## src/rtl/status_value_retire.sv

```systemverilog
// Pull-side consumer of the status value vector: retires done heads through a
// 2-entry skid buffer, drains the vector on flush and flags a stuck head.
module status_value_retire #(
   parameter int               WIDTH      = 4,
   parameter int               DEPTH      = 8,
   parameter logic [WIDTH-1:0] DONE_VALUE = 4'hF,
   parameter int               TIMEOUT    = 255
) (
   input  logic                       clk_i,
   input  logic                       arst_n_i,
   input  logic                       head_valid_i,
   input  logic [WIDTH-1:0]           head_value_i,
   input  logic                       empty_i,
   output logic                       pull_o,
   output logic                       ret_valid_o,
   output logic [WIDTH-1:0]           ret_value_o,
   input  logic                       ret_ready_i,
   input  logic                       flush_i,
   output logic                       flush_busy_o,
   output logic                       flush_done_o,
   output logic [$clog2(DEPTH+1)-1:0] flush_count_o,
   output logic                       timeout_o,
   output logic [1:0]                 state_o
);

   localparam int CW = $clog2(DEPTH + 1);
   localparam int TW = $clog2(TIMEOUT + 1);

   typedef enum logic [1:0] {
      RUN   = 2'd0,
      FLUSH = 2'd1,
      DONE  = 2'd2
   } state_t;

   state_t           state_q, state_d;
   logic [WIDTH-1:0] buf_q [2];
   logic [1:0]       buf_count;
   logic [CW-1:0]    flush_count;
   logic [TW-1:0]    wait_count;
   logic             timeout_q;
   logic             pull;
   logic             buf_wr, buf_rd;
   logic             stall_tick;

   always_comb begin
      state_d = state_q;
      case (state_q)
         RUN:     if (flush_i) state_d = FLUSH;
         FLUSH:   if (!head_valid_i && empty_i) state_d = DONE;
         DONE:    state_d = RUN;
         default: state_d = RUN;
      endcase
   end

   always_comb begin
      pull = 1'b0;
      case (state_q)
         RUN:     pull = head_valid_i && (head_value_i == DONE_VALUE) &&
                         (buf_count < 2'd2) && !flush_i;
         FLUSH:   pull = head_valid_i;
         default: pull = 1'b0;
      endcase
   end

   // The vector shifts on the same edge as pull_o, so it must be silent in reset.
   assign pull_o = pull & arst_n_i;

   always_ff @(posedge clk_i or negedge arst_n_i) begin
      if (!arst_n_i) state_q <= RUN;
      else           state_q <= state_d;
   end

   // Downstream handshake: a value transfers on any rising edge where
   // ret_valid_o and ret_ready_i are both high; ret_valid_o/ret_value_o hold
   // steady until that happens and never depend on ret_ready_i.
   assign buf_wr = pull && (state_q == RUN);
   assign buf_rd = ret_valid_o && ret_ready_i;

   always_ff @(posedge clk_i or negedge arst_n_i) begin
      if (!arst_n_i) begin
         buf_q[0]  <= '0;
         buf_q[1]  <= '0;
         buf_count <= 2'd0;
      end else begin
         case ({buf_wr, buf_rd})
            2'b10: begin
               if (buf_count == 2'd0) buf_q[0] <= head_value_i;
               else                   buf_q[1] <= head_value_i;
               buf_count <= buf_count + 2'd1;
            end
            2'b01: begin
               buf_q[0]  <= buf_q[1];
               buf_count <= buf_count - 2'd1;
            end
            2'b11: begin
               // Occupancy unchanged; the incoming value lands behind the survivor.
               if (buf_count == 2'd1) begin
                  buf_q[0] <= head_value_i;
               end else begin
                  buf_q[0] <= buf_q[1];
                  buf_q[1] <= head_value_i;
               end
            end
            default: ;
         endcase
      end
   end

   always_ff @(posedge clk_i or negedge arst_n_i) begin
      if (!arst_n_i) begin
         flush_count <= '0;
      end else if (state_q == RUN && flush_i) begin
         flush_count <= '0;
      end else if (state_q == FLUSH && pull && flush_count < CW'(DEPTH)) begin
         flush_count <= flush_count + 1'b1;
      end
   end

   // A done head stuck behind a full buffer is backpressure, not a stall.
   assign stall_tick = (state_q == RUN) && head_valid_i && (head_value_i != DONE_VALUE);

   always_ff @(posedge clk_i or negedge arst_n_i) begin
      if (!arst_n_i) begin
         wait_count <= '0;
         timeout_q  <= 1'b0;
      end else begin
         if (!stall_tick)                    wait_count <= '0;
         else if (wait_count != TW'(TIMEOUT)) wait_count <= wait_count + 1'b1;
         timeout_q <= stall_tick && (wait_count == TW'(TIMEOUT - 1));
      end
   end

   assign ret_valid_o   = (buf_count != 2'd0);
   assign ret_value_o   = buf_q[0];
   assign flush_busy_o  = (state_q == FLUSH);
   assign flush_done_o  = (state_q == DONE);
   assign flush_count_o = flush_count;
   assign timeout_o     = timeout_q;
   assign state_o       = state_q;

endmodule

```

## config.mk

```make
export PLATFORM = ihp-sg13g2
export DESIGN_NAME = status_value_retire
export DESIGN_NICKNAME = d
export VERILOG_FILES = /design/src/rtl/status_value_retire.sv
export SDC_FILE = /design/constraint.sdc
export NUM_CORES = 1
export LEC_CHECK = 0
export BUFFER_PORTS_ARGS = -buffer_cell sg13g2_buf_4
export CORE_ASPECT_RATIO = 0.6
export CORE_MARGIN = 20
export CORE_UTILIZATION = 30
export CTS_CLUSTER_SIZE = 4
export DETAILED_ROUTE_END_ITERATION = 10
export PLACE_DENSITY = 0.55
export SYNTH_ARGS = -nofsm -noshare
export SYNTH_HDL_FRONTEND = slang
export SYNTH_SLANG_ARGS = --single-unit
```

## constraint.sdc

```tcl
create_clock -name clk_i -period 2.4 [get_ports clk_i]
set_input_delay 0.24 -clock clk_i [delete_from_list [all_inputs] [get_ports clk_i]]
set_output_delay 0.24 -clock clk_i [all_outputs]
set_load 0.005 [all_outputs]
```

Yosys cells after proc, flatten, opt, wreduce, memory -nomap -nowiden
Index checks and enable logic that the tools add are counted.
Widths: inputs -> output; s select.
{ "totals": {"regBits": 25, "in_bits": 10, "output_inout_bits": 15, "word_cells": 69} }
{ "classes": {"add_sub_neg": 4, "order_cmp": 2, "n_eq_ne": 16, "muxes": 15, "bitwise_logic": 1, "reduce_logical": 24} }
{ "op_table": {"columns": ["operator", "count"], "rows": [
  ["$mux 4", 6],
  ["$mux 8", 2],
  ["$logic_and 1x1->1", 12],
  ["$pmux 4 s3", 1],
  ["$add 8x1->8 const B", 1],
  ["$eq 8x8->1 const B", 1],
  ["$ne 2x2->1 const B", 4],
  ["$ne 8x8->1 const B", 1],
  ["$pmux 2 s2", 2],
  ["$pmux 4 s2", 1],
  ["$reduce_bool 2->1", 4],
  ["$eq 2x1->1 const B", 3],
  ["$eq 2x2->1 const B", 3],
  ["$add 4x1->4 const B", 1],
  ["$eq 4x4->1 const B", 1],
  ["$logic_not 2->1", 2],
  ["$lt 4x4->1 const B", 1],
  ["$mux 2", 2],
  ["$ne 2x1->1 const B", 2],
  ["$ne 4x4->1 const B", 1],
  ["$reduce_and 2->1", 2],
  ["$reduce_and 3->1", 1],
  ["$reduce_bool 3->1", 1],
  ["$add 2x1->2 const B", 1],
  ["other kinds (5)", 6]
]} }

Logic depth before layout (Yosys ltp)
{ "logic_depth": {"depth_word": 9, "mapped_depth": 5, "mapped_depth_nobuf": 4} }

Worst setup path after synthesis
OpenSTA, ideal clock, no wires.
{ "synth_timing": {"path_type": "input to output", "startpoint": "input port head_value_i[3]", "endpoint": "output port pull_o", "t_arrival_ns": 0.851, "required_time_ns": 2.160, "setup_slack_ns": 1.309, "cell_stages": 5, "n_path_buf": 1, "path_cell_list": "nand4_1 > nor4_2 > buf_8 > nand2b_1 > a21oi_1"} }
{ "synth_between": {"elab_chain_cells": 6} }
{ "synth_lines": {"columns": ["element", "line_no", "text"], "rows": [
  ["from (decl)", "12", "input logic [WIDTH-1:0] head_value_i,"],
  ["$eq 4x4->1", "58", "RUN: pull = head_valid_i && (head_value_i == DONE_VALUE) &&"],
  ["$logic_and 1x1->1 (2 in series)", "58", null],
  ["$logic_and 1x1->1", "59", "(buf_count < 2'd2) && !flush_i;"],
  ["$pmux 1 s2", "57", "case (state_q)"],
  ["$and 1x1->1", "66", "assign pull_o = pull & arst_n_i;"],
  ["to (decl)", "14", "output logic pull_o,"]
]} }
No other way between the ends.

Worst setup path in the final report
Ends and elaborated chain as after synthesis.

==> results.toml <==
[status]
status = "completed"

[global_routing]
grt_max_degree = 9
grt_pass1_wl_mm = 6.68
antenna_found_initial = 0
grt_overflow = 0
grtUsageTotal_pct = 3.60
grt_pass1_vias = 1135

[detailed_routing]
metal3_length_mm = 2.14
postRouteAntennaNets = 0
wl_metal2_mm = 1.77
metal4_wirelength_um = 2
routed_wl_mm = 3.91
post-route-drc-count = 0
drt_iter0_markers = 43
via_per_inst = 5.84
top_layer = "Metal4"
dr_total_vias = 963
first_pass_iters = 4
wire_per_inst_um = 23.7

[worst_setup_path]
start_kind = "primary input"
critPathRequiredTime_ns = 2.16
r2r_start = "state_o[1]"
reg2reg_to = "ret_value_o[0]"
path_class = "primary input to primary output"
reg2reg_depth = 4
cp-end-kind = "primary output"
crit_fanout = 5
reg2reg_slack_ns = 1.28
critical_path_arrival_ns = 1.07

[pwr]
combPwrFrac_pct = 19.9
p_int_w = 0.000865
finalPower_w = 0.00110
p_leak_nw = 296
p_sw_w = 0.000232
pwr-share-seq_pct = 64.2
power.share.clock_pct = 15.9
p_per_area_mw_per_mm2 = 411
switching_share_pct = 21.1
ir_worst_vdd_mv = 3.04

[cells_and_area]
antennaDiodeCount = 0
final_area_mm2 = 0.00267
fillers = 442
final_nets = 174
fin_cells = 165
area_growth_pct = 18.3
drive_above_1_share_pct = 18.8

[cts]
cts.clk_slew.worst_paths_ns = 0.05
cts_setup_buffers = 0
root_buffer = "buf_4"
cts_hold_buf = 0
insertion_delay_ns = 0.19
htreeDepth = 2
tritoncts = "done"
clock_path_buffers = 2
cts_resized = 0
clock_sinks = 25
cts_made_buffers = 5

[sta]
setup_viol = 0
rsz0062_at_grt = "false"
final-hold-violation-count = 0
whs_ns = 0.222
fin_crit_ns = 1.31
setup_tns_ns = 0
slew_headroom_pct = 90.6
finalClockSkew_ns = 0.00262
drv_fanout = 0
period_share_pct = 54.5
slew_violations = 0
worst_slew_pin_slew_ns = 0.237
max_freq_mhz = 764

[place]
hpwl_mm = 3.08
dpl_cell_area_mm2 = 0.00258
io_buffers = 24
gp_congestion = 0.562
dp_cells = 157

[die]
core_mm2 = 0.00716
taps = 0
io-pin-count = 25
rows = 17
die_area_mm2 = 0.0163
initial_core_util_pct = 31.5
die_width_um = 152
fp.dieH_um = 107

[synth]
syn_area_mm2 = 0.00226
ys_types = 23
yosys.area.top_type_share_pct = 54.3
yosys_warnings = 1
synthCells = 134
syn_avg_cell_area_um2 = 16.8
seq_area_frac_synth_pct = 54.3
ys_ff_latch = 25
synthTopCellsByCount = "25 x dfrbpq_1, 12 x nand2b_1, 10 x nor2_1, 10 x nor3_1"
synth.area.top_cells = "dfrbpq_1 54%, nand2b_1 4.8%, nor3_1 4.0%"
synth_most_common_cell = "dfrbpq_1"
synth_largest_area_cell = "dfrbpq_1"
synthesis.nets = 144
synth_flop_cell = "dfrbpq_1"

[worst_hold_path]
min_to = "state_o[1]"
hold_class = "primary input to register"
min_from = "empty_i"
hold_depth = 3

[run]
drv_cap = 0
-- power groups by stage --
stage	combinational [W]	clock, W	sequential, W
after floorplan	0.000111	0	0.000697
after global placement	0.000217	0	0.000710
after detailed placement	0.000222	0	0.000712
after CTS	0.000223	0.000180	0.000705
after global routing	0.000246	0.000197	0.000712
final	0.000219	0.000175	0.000704
-- final cells by class --
cell class                 count  area, um2  area share [%]
sequential                    25       1220            45.9
multi-input combinational     93        913            34.2
timing repair buffer          32        406            15.2
clock buffer                   5       72.6            2.72
inverter                       7       38.1            1.43
clock inverter                 3       16.3           0.611
-- stage by stage --
stage | worst slack [ns] | util [%]
floorplan | 1.31 | -
global placement | 1.09 | 36.1
detailed placement | 1.04 | 36.1
CTS | 1.08 | 37.3
global route | 1.01 | 37.3
finish | 1.09 | 37.3
-- registers in the layout, indices dropped and copies added, names as in the netlist --
register and flops:
buf_count 2, ret_value_o 4, buf_q 4, state_o 2
wait_count 8, flush_count_o 4, timeout_o 1
-- routing by layer --
metal / global-route usage, % / up-vias
Metal5: 0 / -
Metal3: 6.76 / 2
Metal1: - / 537
Metal2: 7.75 / 424
Metal4: 0 / 0
-- cells in the final DEF, fill, tap and decap left out --
master     n
nor2b_1    5
or3_2      1
dfrbpq_1  25
inv_1     10
nand3_1    4
nor4_2     1
nand3b_1   2
nand2b_1  12
and2_1     4
buf_4     29
and4_1     2
a21o_1     1
xnor2_1    3
nand4_1    4
a21oi_1    8
nor2_1    10
and3_1     2
o21ai_1    7
or2_1      6
a221oi_1   5
nor3_1    10
buf_1      8
nand2_1    6
-- worst max-delay path, stage by stage --
cell and delay [ns]:
buf_4 0.06, nand4_1 0.18, nor4_2 0.26, nand2b_1 0.11, a21oi_1 0.11, buf_4 0.12
-- worst max-delay path by stage --
stage | from | end | slack, ns | depth (start not counted)
6_report | head_value_i[3] | pull_o | 1.09 | 6
5_1_grt | head_value_i[3] | pull_o | 1.01 | 6
4_1_cts | head_value_i[3] | pull_o | 1.08 | 6
3_5_place_dp | head_value_i[3] | ret_value_o[0] | 1.04 | 6
3_3_place_gp | head_value_i[3] | ret_value_o[2] | 1.09 | 6
2_1_floorplan | head_value_i[3] | pull_o | 1.31 | 5
-- cells by family (layout without fill, tap and decap cells) --
logic type	after synthesis	in the layout	share of synthesized area [%]
buffers and inverters	16	47	5.31
AOI/OAI and AO/OA	21	21	9.81
and+or+nand+nor	69	69	28.7
xor gates and xnor gates	3	3	1.93
DFF	25	25	54.3
Power figures use the tool's default switching activity.
